### config.mk
export PLATFORM = asap7
export DESIGN_NAME = monopix_conf_ctrl
export DESIGN_NICKNAME = d
export VERILOG_FILES = /design/src/rtl/monopix_conf_ctrl.sv
export SDC_FILE = /design/constraint.sdc
export NUM_CORES = 1
export LEC_CHECK = 0
export BUFFER_PORTS_ARGS = -buffer_cell BUFx2_ASAP7_75t_R
export CAP_MARGIN = 30
export CELL_PAD_IN_SITES_DETAIL_PLACEMENT = 1
export CELL_PAD_IN_SITES_GLOBAL_PLACEMENT = 1
export CORE_UTILIZATION = 26
export CORNER = WC
export DETAILED_ROUTE_END_ITERATION = 7
export GPL_TIMING_DRIVEN = 0
export HOLD_SLACK_MARGIN = 2.0
export PLACE_DENSITY_LB_ADDON = 0.1
export SETUP_SLACK_MARGIN = 10.0
export SLEW_MARGIN = 20
export SYNTH_ARGS = -nofsm -noshare
export SYNTH_HDL_FRONTEND = slang
export SYNTH_SLANG_ARGS = --single-unit
### constraint.sdc
# times in ps, capacitances in fF
create_clock -name CLK -period 520 [get_ports CLK]
set_clock_uncertainty 5 [all_clocks]
set_input_delay 52 -clock CLK [delete_from_list [all_inputs] [get_ports CLK]]
set_output_delay 52 -clock CLK [all_outputs]
set_load 1 [all_outputs]
### src/rtl/monopix_conf_ctrl.sv
`timescale 1ns/1ps
// monopix_conf_ctrl
// Sequencer for the MONOPIX serial configuration port. On START it reads a
// CONF_WIDTH-bit image from a byte-wide synchronous RAM (byte 0 first) and
// shifts it MSB-first into the chip on CLK_CONF/SI_CONF. After a quiet gap it
// pulses LD_CONF, then pulses DONE. DEF_CONF stays high from reset until the
// first completed load. DEF_REQ re-asserts it while the block is idle.
//
// Ports:
//   CLK, RST          system clock, asynchronous active-high reset
//   START, DEF_REQ    single-cycle requests
//   RD_ADDR/RD_EN     RAM read port; RD_DATA is valid the cycle after RD_EN
//   RD_DATA           RAM read data
//   BUSY, DONE        status (DONE is a one-cycle pulse)
//   CLK_CONF, SI_CONF, LD_CONF, DEF_CONF   registered pad outputs
//   SO_CONF           serial data returned by the chip
//
// Optional build macro MONOPIX_CONF_READBACK_EN: samples SO_CONF on every
// CLK_CONF rising edge and presents each completed byte on RB_DATA with a
// one-cycle RB_VALID.
module monopix_conf_ctrl #(
    parameter int CONF_WIDTH = 4096,
    parameter int CLK_DIV    = 4,
    parameter int ADDR_W     = $clog2(CONF_WIDTH/8)
) (
    input  logic              CLK,
    input  logic              RST,
    input  logic              START,
    input  logic              DEF_REQ,
    output logic [ADDR_W-1:0] RD_ADDR,
    output logic              RD_EN,
    input  logic [7:0]        RD_DATA,
    output logic              BUSY,
    output logic              DONE,
    output logic              CLK_CONF,
    output logic              SI_CONF,
    output logic              LD_CONF,
    output logic              DEF_CONF,
    input  logic              SO_CONF
`ifdef MONOPIX_CONF_READBACK_EN
    ,
    output logic [7:0]        RB_DATA,
    output logic              RB_VALID
`endif
);
    localparam int NBYTES = CONF_WIDTH / 8;
    localparam int CW     = $clog2(2 * CLK_DIV);
    localparam logic [CW-1:0]     PH_MID    = CW'(CLK_DIV - 1);
    localparam logic [CW-1:0]     PH_LAST   = CW'(2 * CLK_DIV - 1);
    localparam logic [ADDR_W-1:0] LAST_BYTE = ADDR_W'(NBYTES - 1);

    generate
        if ((CONF_WIDTH % 8) != 0 || CONF_WIDTH < 16) begin : g_bad_width
            $error("monopix_conf_ctrl: CONF_WIDTH must be a multiple of 8 and at least 16");
        end
        if (CLK_DIV < 2) begin : g_bad_div
            $error("monopix_conf_ctrl: CLK_DIV must be at least 2");
        end
    endgenerate

    typedef enum logic [2:0] {
        S_IDLE, S_FETCH, S_SHIFT, S_GAP, S_LOAD, S_FIN
    } state_t;

    state_t            state, state_n;
    logic [CW-1:0]     cnt, cnt_n;          // CLK cycle within a bit / gap / load period
    logic [2:0]        bit_idx, bit_n;      // bit within the current byte, 0 = MSB
    logic [ADDR_W-1:0] byte_idx, byte_n;    // byte currently being shifted
    logic [7:0]        sreg, sreg_n;        // current byte, next bit out at [7]
    logic [7:0]        nxt, nxt_n;          // prefetched following byte
    logic [ADDR_W-1:0] addr_n;
    logic              rd_en_n, busy_n, done_n, clk_n, si_n, ld_n, def_n;

`ifdef MONOPIX_CONF_READBACK_EN
    logic [7:0] rb_sreg, rb_sreg_n, rb_data_n;
    logic       rb_valid_n;
`else
    logic unused_so;
    assign unused_so = SO_CONF;
`endif

    always_ff @(posedge CLK or posedge RST) begin
        if (RST) begin
            state    <= S_IDLE;
            cnt      <= '0;
            bit_idx  <= '0;
            byte_idx <= '0;
            sreg     <= '0;
            nxt      <= '0;
            RD_ADDR  <= '0;
            RD_EN    <= 1'b0;
            BUSY     <= 1'b0;
            DONE     <= 1'b0;
            CLK_CONF <= 1'b0;
            SI_CONF  <= 1'b0;
            LD_CONF  <= 1'b0;
            DEF_CONF <= 1'b1;
`ifdef MONOPIX_CONF_READBACK_EN
            rb_sreg  <= '0;
            RB_DATA  <= '0;
            RB_VALID <= 1'b0;
`endif
        end else begin
            state    <= state_n;
            cnt      <= cnt_n;
            bit_idx  <= bit_n;
            byte_idx <= byte_n;
            sreg     <= sreg_n;
            nxt      <= nxt_n;
            RD_ADDR  <= addr_n;
            RD_EN    <= rd_en_n;
            BUSY     <= busy_n;
            DONE     <= done_n;
            CLK_CONF <= clk_n;
            SI_CONF  <= si_n;
            LD_CONF  <= ld_n;
            DEF_CONF <= def_n;
`ifdef MONOPIX_CONF_READBACK_EN
            rb_sreg  <= rb_sreg_n;
            RB_DATA  <= rb_data_n;
            RB_VALID <= rb_valid_n;
`endif
        end
    end

    // Next-state logic. Every output is registered from these *_n values, so
    // the pads never see a combinational path from an input.
    always_comb begin
        state_n = state;
        cnt_n   = cnt;
        bit_n   = bit_idx;
        byte_n  = byte_idx;
        sreg_n  = sreg;
        nxt_n   = nxt;
        addr_n  = RD_ADDR;
        rd_en_n = 1'b0;
        busy_n  = BUSY;
        done_n  = 1'b0;
        clk_n   = CLK_CONF;
        si_n    = SI_CONF;
        ld_n    = LD_CONF;
        def_n   = DEF_CONF;
`ifdef MONOPIX_CONF_READBACK_EN
        rb_sreg_n  = rb_sreg;
        rb_data_n  = RB_DATA;
        rb_valid_n = 1'b0;
`endif

        if (DEF_REQ && !BUSY)
            def_n = 1'b1;

        case (state)
            S_IDLE: begin
                if (START) begin
                    state_n = S_FETCH;
                    cnt_n   = '0;
                    busy_n  = 1'b1;
                    rd_en_n = 1'b1;
                    addr_n  = '0;
                end
            end

            S_FETCH: begin
                if (cnt == '0) begin
                    cnt_n   = CW'(1);
                    rd_en_n = 1'b1;
                end else begin
                    // Byte 0 is on RD_DATA now; its MSB goes straight to the pad.
                    // The read for byte 1 is issued in the first cycle of bit 0.
                    state_n = S_SHIFT;
                    cnt_n   = '0;
                    bit_n   = '0;
                    byte_n  = '0;
                    sreg_n  = RD_DATA;
                    si_n    = RD_DATA[7];
                    clk_n   = 1'b0;
                    rd_en_n = 1'b1;
                    addr_n  = ADDR_W'(1);
                end
            end

            S_SHIFT: begin
                cnt_n = cnt + 1'b1;
                // Prefetch data arrives in the second cycle of bit 0.
                if (cnt == CW'(1) && bit_idx == 3'd0)
                    nxt_n = RD_DATA;
                if (cnt == PH_MID) begin
                    clk_n = 1'b1;
`ifdef MONOPIX_CONF_READBACK_EN
                    rb_sreg_n = {rb_sreg[6:0], SO_CONF};
                    if (bit_idx == 3'd7) begin
                        rb_data_n  = {rb_sreg[6:0], SO_CONF};
                        rb_valid_n = 1'b1;
                    end
`endif
                end
                if (cnt == PH_LAST) begin
                    cnt_n = '0;
                    clk_n = 1'b0;
                    if (bit_idx == 3'd7) begin
                        if (byte_idx == LAST_BYTE) begin
                            state_n = S_GAP;
                            addr_n  = '0;
                        end else begin
                            byte_n = byte_idx + 1'b1;
                            bit_n  = '0;
                            sreg_n = nxt;
                            si_n   = nxt[7];
                            if ((byte_idx + 1'b1) != LAST_BYTE) begin
                                rd_en_n = 1'b1;
                                addr_n  = RD_ADDR + 1'b1;
                            end
                        end
                    end else begin
                        bit_n  = bit_idx + 3'd1;
                        sreg_n = {sreg[6:0], 1'b0};
                        si_n   = sreg[6];
                    end
                end
            end

            S_GAP: begin
                cnt_n = cnt + 1'b1;
                if (cnt == PH_LAST) begin
                    state_n = S_LOAD;
                    cnt_n   = '0;
                    ld_n    = 1'b1;
                end
            end

            S_LOAD: begin
                cnt_n = cnt + 1'b1;
                if (cnt == PH_LAST) begin
                    state_n = S_FIN;
                    cnt_n   = '0;
                    ld_n    = 1'b0;
                    done_n  = 1'b1;
                    busy_n  = 1'b0;
                    def_n   = 1'b0;
                end
            end

            S_FIN: begin
                state_n = S_IDLE;
            end

            default: begin
                state_n = S_IDLE;
            end
        endcase
    end
endmodule

## Word-level counts from Yosys, hierarchy flattened

Index checks and enable logic that the tools add are counted.

| word-level totals | value |
|---|---|
| bits in registers | 49 |
| input bits | 13 |
| logic and storage cells | 119 |

| operators by class | value |
|---|---|
| add/sub/neg operators | 4 |
| eq/ne operators | 21 |
| mux-type cells | 59 |
| reduce and logical (&&, ||, !) cells | 21 |

Operators by type and width:

| operator | count |
|---|---|
| $mux W9 | 10 |
| $mux W3 | 13 |
| $mux W7 | 4 |
| $pmux W9 S3 | 1 |
| $mux W1 | 21 |
| $add A9 B1 Y9 const B | 2 |
| $pmux W9 S2 | 1 |
| $ne A2 B2 Y1 const B | 8 |
| $pmux W3 S5 | 1 |
| $pmux W7 S2 | 1 |
| $eq A3 B2 Y1 const B | 3 |
| $eq A3 B3 Y1 const B | 3 |
| $eq A9 B9 Y1 const B | 1 |
| $logic_not A3 Y1 | 3 |
| $ne A3 B3 Y1 const B | 3 |
| $ne A9 B9 Y1 const B | 1 |
| $pmux W3 S3 | 1 |
| $reduce_and A3 Y1 | 3 |
| $pmux W1 S2 | 4 |
| $reduce_and A7 Y1 | 1 |
| $add A3 B1 Y3 const B | 2 |
| $eq A3 B1 Y1 const B | 2 |
| $pmux W3 S2 | 1 |
| $reduce_and A6 Y1 | 1 |
| other kinds (9) | 14 |

## Longest topological paths before layout

Gate-level depths: netlist (run 1).

| logic depth | value |
|---|---|
| word-level depth | 7 |
| depth in mapped cells | 8 |

## Worst setup path before layout (run 1)

No wires, ideal clock.

| timing | value |
|---|---|
| path kind | reg2reg |
| start | reg byte_idx[6] |
| end | reg bit_idx[1] |
| setup time | 35.9 ps |
| arrival | 446.9 ps |
| data required time | 479.1 ps |
| slack | 32.2 ps |
| stages on the path, launching flop included | 8 |
| cells stage by stage | DFFASRHQNx1 OR4x2 OR3x1 BUFx6f OR3x1 BUFx3 NAND2x2 AO221x1 |

| on the way | value |
|---|---|
| word-level cells in the longest chain between the ends | 3 |

RTL lines:

| item | line | text |
|---|---|---|
| start, declared | 68 | `logic [ADDR_W-1:0] byte_idx, byte_n;` |
| start signal, assigned | 107 | `byte_idx <= byte_n;` |
| $eq A9 B9 Y1 | 201 | `if (byte_idx == LAST_BYTE) begin` |
| $ne A3 B3 Y1 (no line) | n/a |  |
| $reduce_and A4 Y1 (no line) | n/a |  |
| end signal, assigned | 106 | `bit_idx <= bit_n;` |
| end, declared | 67 | `logic [2:0] bit_idx, bit_n;` |

Every way passes these cells.
A chain may end at the register's enable or synchronous reset.

## Final worst setup path (run 1)

| timing | value |
|---|---|
| start | reg byte_idx[7] |
| end | reg sreg[3] |

| on the way | value |
|---|---|
| word-level cells in the longest chain between the ends | 3 |

RTL lines:

| item | line | text |
|---|---|---|
| $eq A9 B9 Y1 | 201 |  |
| $ne A3 B3 Y1 (no line) | n/a |  |
| $reduce_and A4 Y1 (no line) | n/a |  |
| end signal, assigned | 108 | `sreg <= sreg_n;` |
| end, declared | 69 | `logic [7:0] sreg, sreg_n;` |

Every way passes these cells.

==> results of run 1 <==
[per-layer routing]
metal | up-vias | share of wire | global-route usage | wire length (um)
M5 | 0 | 0.016 | 0.0119 | 17
M6 | 0 | 0 | 0 | 0
M2 | 1984 | 0.43 | 0.130 | 469
M1 | 1359 | - | - | -
M7 | - | 0 | 0 | 0
M3 | 81 | 0.52 | 0.128 | 565
M4 | 20 | 0.037 | 0.0159 | 40
[state kept, by name, summed over array words and instances, names as in the netlist, 3 cells and up]
name	flops
bit_idx	3
nxt	8
byte_idx	9
state	3
RD_ADDR	9
sreg	7
cnt	3
[area by class of cell]
class / instances / area [um^2]
Fill cell: 1009 / 115
Buffer: 32 / 2.73
Tie cell: 49 / 2.14
Timing Repair Buffer: 50 / 3.97
Multi-Input combinational cell: 213 / 22.5
Tap cell: 96 / 2.80
Inverter: 51 / 2.27
Clock buffer: 7 / 0.919
Clock inverter: 1 / 0.0875
Sequential cell: 49 / 18.6
[through the flow]
| stage | utilization | setup WS, ps | setup TNS, ps | hold WS, ps | instance area (um^2) |
|---|---|---|---|---|---|
| after floorplan | - | 32.3 | 0 | 55.7 | 48.2 |
| after global placement | 0.309 | -14.5 | -69.1 | 82.8 | 52.9 |
| after detailed placement | 0.312 | -13.0 | -51.9 | 75.4 | 53.4 |
| after CTS | 0.326 | 13.3 | 0 | 9.68 | 55.9 |
| after global routing | 0.326 | 4.88 | 0 | 6.74 | 56.0 |
| final | 0.326 | 26.8 | 0 | 12.4 | 56.0 |
[path summary, 6_finish.rpt]
check	cells after the start	from	slack, ps	to
setup / recovery	7	byte_idx[7]	27	sreg[3]
hold / removal	3	RD_DATA[3]	12	nxt[3]
setup reg to reg	7	byte_idx[7]	27	sreg[3]
hold reg to reg	1	sreg[0]	82	sreg[0]
max in group asynchronous	5	RST	380	DEF_CONF
min in group asynchronous	4	RST	22	RD_ADDR[2]
[cell families (layout without fill, tap and decap cells)]
| logic type | after synthesis | in the layout | share of synthesized area |
|---|---|---|---|
| AND/OR/NAND/NOR | 112 | 112 | 0.235 |
| AO/OA/AOI/OAI | 101 | 101 | 0.253 |
| buffers and inverters | 83 | 141 | 0.108 |
| flip-flops | 49 | 49 | 0.403 |
| other | 1 | 49 | 0.000950 |
[power by group through the flow]
stage          clock network, mW  logic [mW]  registers, mW
3_3_place_gp                   0       0.209          0.141
3_5_place_dp                   0       0.210          0.140
4_1_cts                   0.0606       0.219          0.135
6_report                  0.0581       0.218          0.135
2_1_floorplan                  0       0.180          0.137
5_1_grt                   0.0636       0.231          0.137
[timing repair]
item	in CTS	in global routing
resized for setup	0	1
endpoints found under the setup margin	18	6
gates cloned	0	0
endpoints found under the hold margin	23	0
setup buffers	9	1
hold buffers	11	0
pin swaps	0	0
[synth_stat cells, types with 3 or more instances]
| cell type | instances |
|---|---|
| BUFx2 | 23 |
| AOI21x1 | 5 |
| BUFx3 | 6 |
| OR5x1 | 3 |
| AND4x1 | 7 |
| OR3x1 | 25 |
| DFFASRHQNx1 | 49 |
| INVx1 | 51 |
| AO21x1 | 27 |
| OA211x2 | 16 |
| OR4x1 | 5 |
| OA21x2 | 22 |
| AO211x2 | 4 |
| AND2x2 | 8 |
| AO221x1 | 4 |
| OAI21x1 | 7 |
| AO32x1 | 9 |
| NOR2x1 | 9 |
| OR2x2 | 3 |
| AND3x1 | 15 |
| NAND2x1 | 25 |
[worst reg2reg max path: stages (launching register included)]
cell and delay, ps:
DFFASRHQNx1 104, OR4x2 88, OR3x1 54, BUFx6f 36
OR3x1 44, BUFx3 43, NAND2x2 44, OA21x2 47
==> metrics, run 1 <==
antenna diode count 0; CTS Buf Count 5; GPL Wtd Cong 0.515; drt pass-1 iters 4; Int Power 252 uW; Detailed Route WL 1090 um; synth warn 1; Post-Synthesis Cell Area between 40 and 50 um^2; most frequent cells in the layout BUFx2, DFFASRHQNx1, TIEHIx1, INVx1, AO21x1; die area 234 um^2; Mean Syn Cell Area between 0.1 and 0.15 um^2; CTS Sinks 49; Worst EP arrival around 550 ps; VDD IR max 1.49 mV; Worst path most repeated cell OR3x1; I/O pin cnt 29; crit end category register; Global Route Usage Sum 0.0591; Total Power 411 uW; Final Hold Viols 0; share of cells above drive strength 1 0.336; Worst Hold Class in -> reg; largest delay contributor family on the critical path simple AND/OR/NAND/NOR gates; combinational share of power 0.531; post-route ant nets 0; worst rel slew slack 0.702; largest net degree at the start of global routing 22; Clock power frac 0.141; Die Width roughly 15 um; Slew @ Worst Pin 95.4 ps; Finished Layout Cells 548; Tmin final 493 ps; later-pin clock latency in the skew report 89 ps; CORE AREA about 170 um^2; row count 48; Slew Limit Fails 0; #FFs+latches synth 49; crit-path max FO 10; routed len/inst about 2 um; leakage 588 nW; outcome finished clean; top area cells in the synthesized netlist DFFASRHQNx1, AO21x1, OA21x2; Setup Viol. Count Final 0; post-placement cell count roughly 520; IO Port Bufs 27; RSZ-0062 raised after global routing yes; sequential fraction of the synthesis area 0.403; Critical path buffers and inverters 2; routed via count between 3,000 and 4,000; clk root buf BUFx4; CP Cell Sequence OR4x2 > OR3x1 > BUFx6f > OR3x1 > BUFx3 > NAND2x2 > OA21x2; library cells used by synthesis 38; vias in the first global route about 3,500; delay of the slowest critical-path stage 104 ps; CTS HTree Levels 2; TritonCTS clock tree built; max cap viols 0; kind of critical path reg -> reg; Vias/cell 6.28; Die Y between 15 and 20 um; ys flop type DFFASRHQNx1; post-DP HPWL between 700 and 800 um; DR iter-0 viols 100; PD cells 7340 nW/um^2; area leader, netlist DFFASRHQNx1; most common cell after layout, fill and taps aside BUFx2; NetSw 158 uW; Max Fclk 2030 MHz; DR DRC count 0; global route overflow 0; Initial Util 0.269; worst path required time 574 ps; Post-Synthesis Cells 346; clk buf depth 2; part of the power in registers 0.328; first-pass GRT wire length approximately 1700 um; switching share of power 0.385; Final period util 0.948; slowest CP cell DFFASRHQNx1; CP Launch Type register; area added between synthesis and finish 21.5%; asr flop ratio synth 1.00; fin nets 464; Clk pin slew, worst setup/hold paths 47 ps; area share of the largest cell type after synthesis 0.403
No activity file was read; power rests on OpenSTA's default activity.
==> run 2: changes to the inputs <==
--- a/config.mk
+++ b/config.mk
@@ -5,10 +5,12 @@
 export SDC_FILE = /design/constraint.sdc
 export NUM_CORES = 1
 export LEC_CHECK = 0
+export ABC_AREA = 1
 export BUFFER_PORTS_ARGS = -buffer_cell BUFx2_ASAP7_75t_R
 export CAP_MARGIN = 30
 export CELL_PAD_IN_SITES_DETAIL_PLACEMENT = 1
 export CELL_PAD_IN_SITES_GLOBAL_PLACEMENT = 1
+export CORE_MARGIN = 1.2
 export CORE_UTILIZATION = 26
 export CORNER = WC
 export DETAILED_ROUTE_END_ITERATION = 7
==> run 2 against run 1 <==
Compared with the run above:
- first-iteration DRC count shrank 82%
- maximum frequency grew 0.98%
- die area grew 5.4%
- sequential power shrank 6%
- combinational power grew 19%
- area after synthesis is essentially flat
- count of clock-buffer cells in the layout is the same
- largest power group unchanged
- highest routed layer unchanged
==> metrics, run 2 <==
Reg2Reg Launch Point byte_idx[2]; IO Port Bufs 27; global route overflow 0; area share of the largest cell type after synthesis 0.403; sequential fraction of the synthesis area 0.403; Post-Synthesis Cell Area 46.1 um^2; ys flop type DFFASRHQNx1; clk buf depth 2; Fillers 1,006; post-route ant nets 0; Post-synth top cells INVx1, NAND2x1, DFFASRHQNx1; post-DP HPWL roughly 720 um; clk root buf BUFx4; DR DRC count 0; dpl cell area 53.5 um^2; Slew @ Worst Pin 113 ps; Die Width 15.7 um; outcome finished clean; kind of critical path reg -> reg; worst path required time 573 ps; drt pass-1 iters 2; leakage about 550 nW; Slew Limit Fails 0; Die Y 15.7 um; delay of the slowest critical-path stage 93 ps; most frequent cell after synthesis INVx1; R2R setup slack 32 ps; Final Hold Viols 0; worst rel slew slack 0.648; Max Fclk 2050 MHz; area added between synthesis and finish 22.3%; crit-path max FO 6; vias in the first global route 3,133; fin area 56.4 um^2; FF-to-FF path depth 10; Worst Hold Class in -> reg; Tmin final 488 ps; later-pin clock latency in the skew report 89 ps; library cells used by synthesis 32; Min Hold Slack 4.58 ps; Initial Util 0.269; routed len/inst 1.78 um; most common cell after layout, fill and taps aside INVx1; CP Launch Type register; #FFs+latches synth 49; Mean Syn Cell Area around 0.13 um^2; VDD IR max 1.95 mV; fin nets about 470; RSZ-0062 raised after global routing yes; CTS Buf Count 5; PD cells about 7900 nW/um^2; CP startpoint byte_idx[2]; GPL Wtd Cong 0.507; Global Route Usage Sum 0.0516; antenna diode count 0; Total Power 445 uW; row count 48; die area 247 um^2; CP Cell Sequence BUFx3 > NOR2x2 > NAND3x2 > NOR2x1 > NAND2x2 > NAND2x2 > INVx2 > NOR2x1 > OAI21x1 > OAI21x1; top area cells in the synthesized netlist DFFASRHQNx1, NAND2x1, NOR2x1; DR iter-0 viols 18; Final period util 0.939; critical path endpoint state[0]; area leader, netlist DFFASRHQNx1; Vias/cell 5.70; crit end category register; CTS Sinks just under 50; Setup Viol. Count Final 0; Post-Synthesis Cells 347; largest net degree at the start of global routing 22; asr flop ratio synth 1.00; TritonCTS clock tree built; most frequent cells in the layout INVx1, NAND2x1, DFFASRHQNx1, TIEHIx1, BUFx2; synth warn 1; Clk pin slew, worst setup/hold paths 48 ps; biggest regs RD_ADDR (9), byte_idx (9), nxt (8); post-placement cell count 520; share of cells above drive strength 1 0.258; Finished Layout Cells 550; max cap viols 0; CTS HTree Levels 2; CORE AREA 171 um^2; I/O pin cnt 29; FF/Latch Area 18.6 um^2; routed via count 3,136; final core utilization 0.329; Detailed Route WL just under 1000 um; first-pass GRT wire length 1590 um; Crit Reg-Reg Endpoint state[0]; slowest CP cell DFFASRHQNx1; Worst EP arrival 541 ps; footprint of the multi-input gates between 20 and 25 um^2
## run 2: changes by cell type in the layout (fill, tap and decap cells not counted), moves of 8 or more
cell     delta
AO32x1      -8
NAND2x2     +9
OA211x2    -15
OA21x2     -14
BUFx2      -22
NAND2x1    +29
OR3x1      -20
NOR2x1     +26
OAI21x1    +17
AND3x1      -8
## run 2: layout make-up
type | instances | share of cell area
clock inverters | 1 | 0.00155
multi-input cells | 225 | 0.420
repair buffers | 51 | 0.0753
clock buffers | 7 | 0.0163
tie cells | 49 | 0.0380
inverters | 61 | 0.0494
well taps | 96 | 0.0497
plain buffers | 11 | 0.0207
flip-flops and latches | 49 | 0.329
## run 2: kinds of logic (layout without fill, tap and decap cells)
logic type	Yosys count	count (layout)	share of synthesized area
simple gates	137	137	0.294
compound gates	82	82	0.197
buf+inv	72	131	0.0841
flops	49	49	0.403
xor+xnor	6	6	0.0209
other cells	1	49	0.000949
## run 2: worst min path at each step
stage	slack, ps	cells past startpoint	to	from
global route	4	3	DEF_CONF	DEF_REQ
finish	5	4	nxt[7]	RD_DATA[7]
global placement	76	1	sreg[2]	sreg[2]
floorplan	74	1	sreg[2]	sreg[2]
CTS	3	4	nxt[7]	RD_DATA[7]
detailed placement	74	2	RD_ADDR[7]	RST
## run 2: per-stage QoR
| stage | worst slack [ps] | TNS, ps |
|---|---|---|
| floorplan | 32.1 | 0 |
| global placement | -16.5 | -128 |
| detailed placement | -20.1 | -162 |
| CTS | 12.0 | 0 |
| global route | 8.47 | 0 |
| finish | 31.6 | 0 |
## run 2: repair_timing
action	CTS	global route
endpoints found under the hold margin	18	0
setup endpoints to repair	22	20
pin swaps	0	2
gates resized for setup	2	1
setup buffers	8	8
cloned	0	0
hold buffers	6	0
## run 2: layer usage
layer	part of all wire	up-vias	GRT usage	routed length (um)
M1	-	1255	-	-
M2	0.44	1794	0.118	432
M3	0.50	63	0.104	486
M4	0.036	24	0.0117	35
M5	0.026	0	0.0168	25
M6	0	0	0	0
M7	0	-	0	0
## run 2: power by group
part / internal, mW / leakage (nW) / total [mW] / switching (mW)
Clock: 0.0271 / 18.2 / 0.0584 / 0.0313
Sequential: 0.111 / 104 / 0.127 / 0.0161
Combinational: 0.103 / 428 / 0.260 / 0.157
## run 2: worst max-delay path, delay by kind of cell (launching register included)
family,cells,cell delay [ps]
flip-flops,1,93
AND/OR/NAND/NOR,6,228
AO/OA/AOI/OAI,2,50
buffers and inverters,2,77
==> run 3: changes to the inputs <==
--- a/config.mk
+++ b/config.mk
@@ -5,7 +5,6 @@
 export SDC_FILE = /design/constraint.sdc
 export NUM_CORES = 1
 export LEC_CHECK = 0
-export ABC_AREA = 1
 export BUFFER_PORTS_ARGS = -buffer_cell BUFx2_ASAP7_75t_R
 export CAP_MARGIN = 30
 export CELL_PAD_IN_SITES_DETAIL_PLACEMENT = 1
==> run 3 against run 2 <==
Compared with the run above:
- sequential power up 6%
- design area down 0.52%
- power decreased by 7.8%
- register-to-register slack got worse by 8 ps
- sequential share of layout area is 0.17 points higher
- global-route usage up 0.47 points
==> metrics, run 3 (synthesized netlist as in run 1, its figures left out) <==
Die Width 15.7 um; slowest CP cell DFFASRHQNx1; Worst Hold Class in -> reg; Vias/cell 6.43; CTS Buf Count 5; CORE AREA about 170 um^2; Setup Viol. Count Final 0; kind of critical path reg -> reg; global route overflow 0; antenna diode count 0; Final Worst Setup Slack 23.8 ps; clk buf depth 2; R2R setup slack 24 ps; Max Fclk 2020 MHz; post-DP HPWL 784 um; RSZ-0062 raised after global routing yes; TritonCTS clock tree built; top layer in use M5; die area 247 um^2; Detailed Route WL approximately 1100 um; clk root buf BUFx4; biggest regs RD_ADDR (9), byte_idx (9), nxt (8); Fillers 1,008; Worst EP arrival 554 ps; fin nets 464; first-pass GRT wire length 1770 um; vias in the first global route 3,526; Finished Layout Cells 548; Initial Util 0.269; Worst path most repeated cell OR3x1; crit end category register; worst path required time 578 ps; DR iter-0 viols around 80; drt pass-1 iters 4; CP Launch Type register; Global Route Usage Sum 0.0563; max cap viols 0; routed via count 3,526; share of cells above drive strength 1 0.334; Final Hold Viols 0; CP Cell Sequence OR4x2 > OR3x1 > BUFx6f > OR3x1 > BUFx3 > NAND2x1 > OA21x2; post-placement cell count 519; Slew @ Worst Pin between 100 and 150 ps; Tmin final 496 ps; DP Worst Slack -12.2 ps; later-pin clock latency in the skew report ~88 ps; DR DRC count 0; M3 Wirelength 570 um; GPL Wtd Cong 0.524; area added between synthesis and finish 21.8%; crit-path max FO 11; outcome finished clean; M4 Wirelength 38 um; delay of the slowest critical-path stage 103 ps; PD cells ~7300 nW/um^2; IO Port Bufs 27; most common cell after layout, fill and taps aside BUFx2; worst rel slew slack 0.635; Slew Limit Fails 0; Clk pin slew, worst setup/hold paths 45 ps; dpl cell area about 54 um^2; routed len/inst 1.98 um; WL M2 446 um; VDD IR max ~1.7 mV; CTS HTree Levels 2; Total Power a little over 400 uW; largest delay contributor family on the critical path simple AND/OR/NAND/NOR gates; leakage around 600 nW; I/O pin cnt 29; most frequent cells in the layout BUFx2, DFFASRHQNx1, TIEHIx1, INVx1, AO21x1; Final period util 0.954; fin area ~56 um^2; Critical path buffers and inverters 2; row count 48; CTS Sinks between 40 and 50; setup_tns 0 ps; post-route ant nets 0; largest net degree at the start of global routing 23; Die Y about 16 um
==> run 3: cell types whose count changed in the layout (fill, tap and decap cells not counted), sizes merged, moves of 15 or more <==
cell   delta
NAND2    -37
OA211    +15
NOR2     -31
OR3      +20
OAI21    -17
BUF      +19
==> run 3: report_power, final <==
group	switching, mW	leakage (nW)	internal, mW	total (mW)
clock network	0.0307	18.2	0.0271	0.0578
logic	0.108	462	0.110	0.218
registers	0.0188	110	0.116	0.135
==> run 3: worst reg2reg max path, stage delays in order, from the launching register on <==
cell	delay [ps]
DFFASRHQNx1	103
OR4x2	88
OR3x1	54
BUFx6f	36
OR3x1	45
BUFx3	44
NAND2x1	51
OA21x2	45
==> run 3: area by class of cell <==
| class | count | area [um^2] | share of cell area |
|---|---|---|---|
| timing repair buffer | 50 | 4.05 | 0.0723 |
| clock buffer | 7 | 0.919 | 0.0164 |
| tap | 96 | 2.80 | 0.0499 |
| clock inverter | 1 | 0.0875 | 0.00156 |
| multi-input combinational | 214 | 22.6 | 0.402 |
| inverter | 51 | 2.27 | 0.0406 |
| sequential | 49 | 18.6 | 0.331 |
| buffer | 31 | 2.67 | 0.0476 |
| tie | 49 | 2.14 | 0.0382 |
==> run 3: final timing paths <==
path / start / endpoint / depth (start not counted)
max in group asynchronous: RST / cnt[0] / 6
min reg2reg: sreg[0] / sreg[0] / 1
min in group asynchronous: RST / state[1] / 4
max reg2reg: byte_idx[7] / sreg[4] / 7
max: byte_idx[7] / sreg[4] / 7
min: DEF_REQ / DEF_CONF / 4
==> run 3: per-layer routing <==
metal  up-vias  GRT usage
M1        1360          -
M2        2060      0.122
M3          83      0.120
M4          23     0.0144
M5           0     0.0155
M6           0          0
M7           -          0
==> run 3: repair_timing <==
| item | CTS | global route |
|---|---|---|
| endpoints found under the hold margin | 23 | 0 |
| hold buffers | 11 | 0 |
| setup endpoints to repair | 22 | 9 |
| cloned | 0 | 1 |
| pin swaps | 0 | 1 |
| setup buffers | 9 | 1 |
| gates resized for setup | 1 | 1 |
==> run 3: stage by stage <==
stage	utilization	hold WS, ps
after detailed placement	0.312	71.4
after global placement	0.309	82.6
after floorplan	-	55.7
after CTS	0.327	8.86
final	0.327	11.8
after global routing	0.327	6.96
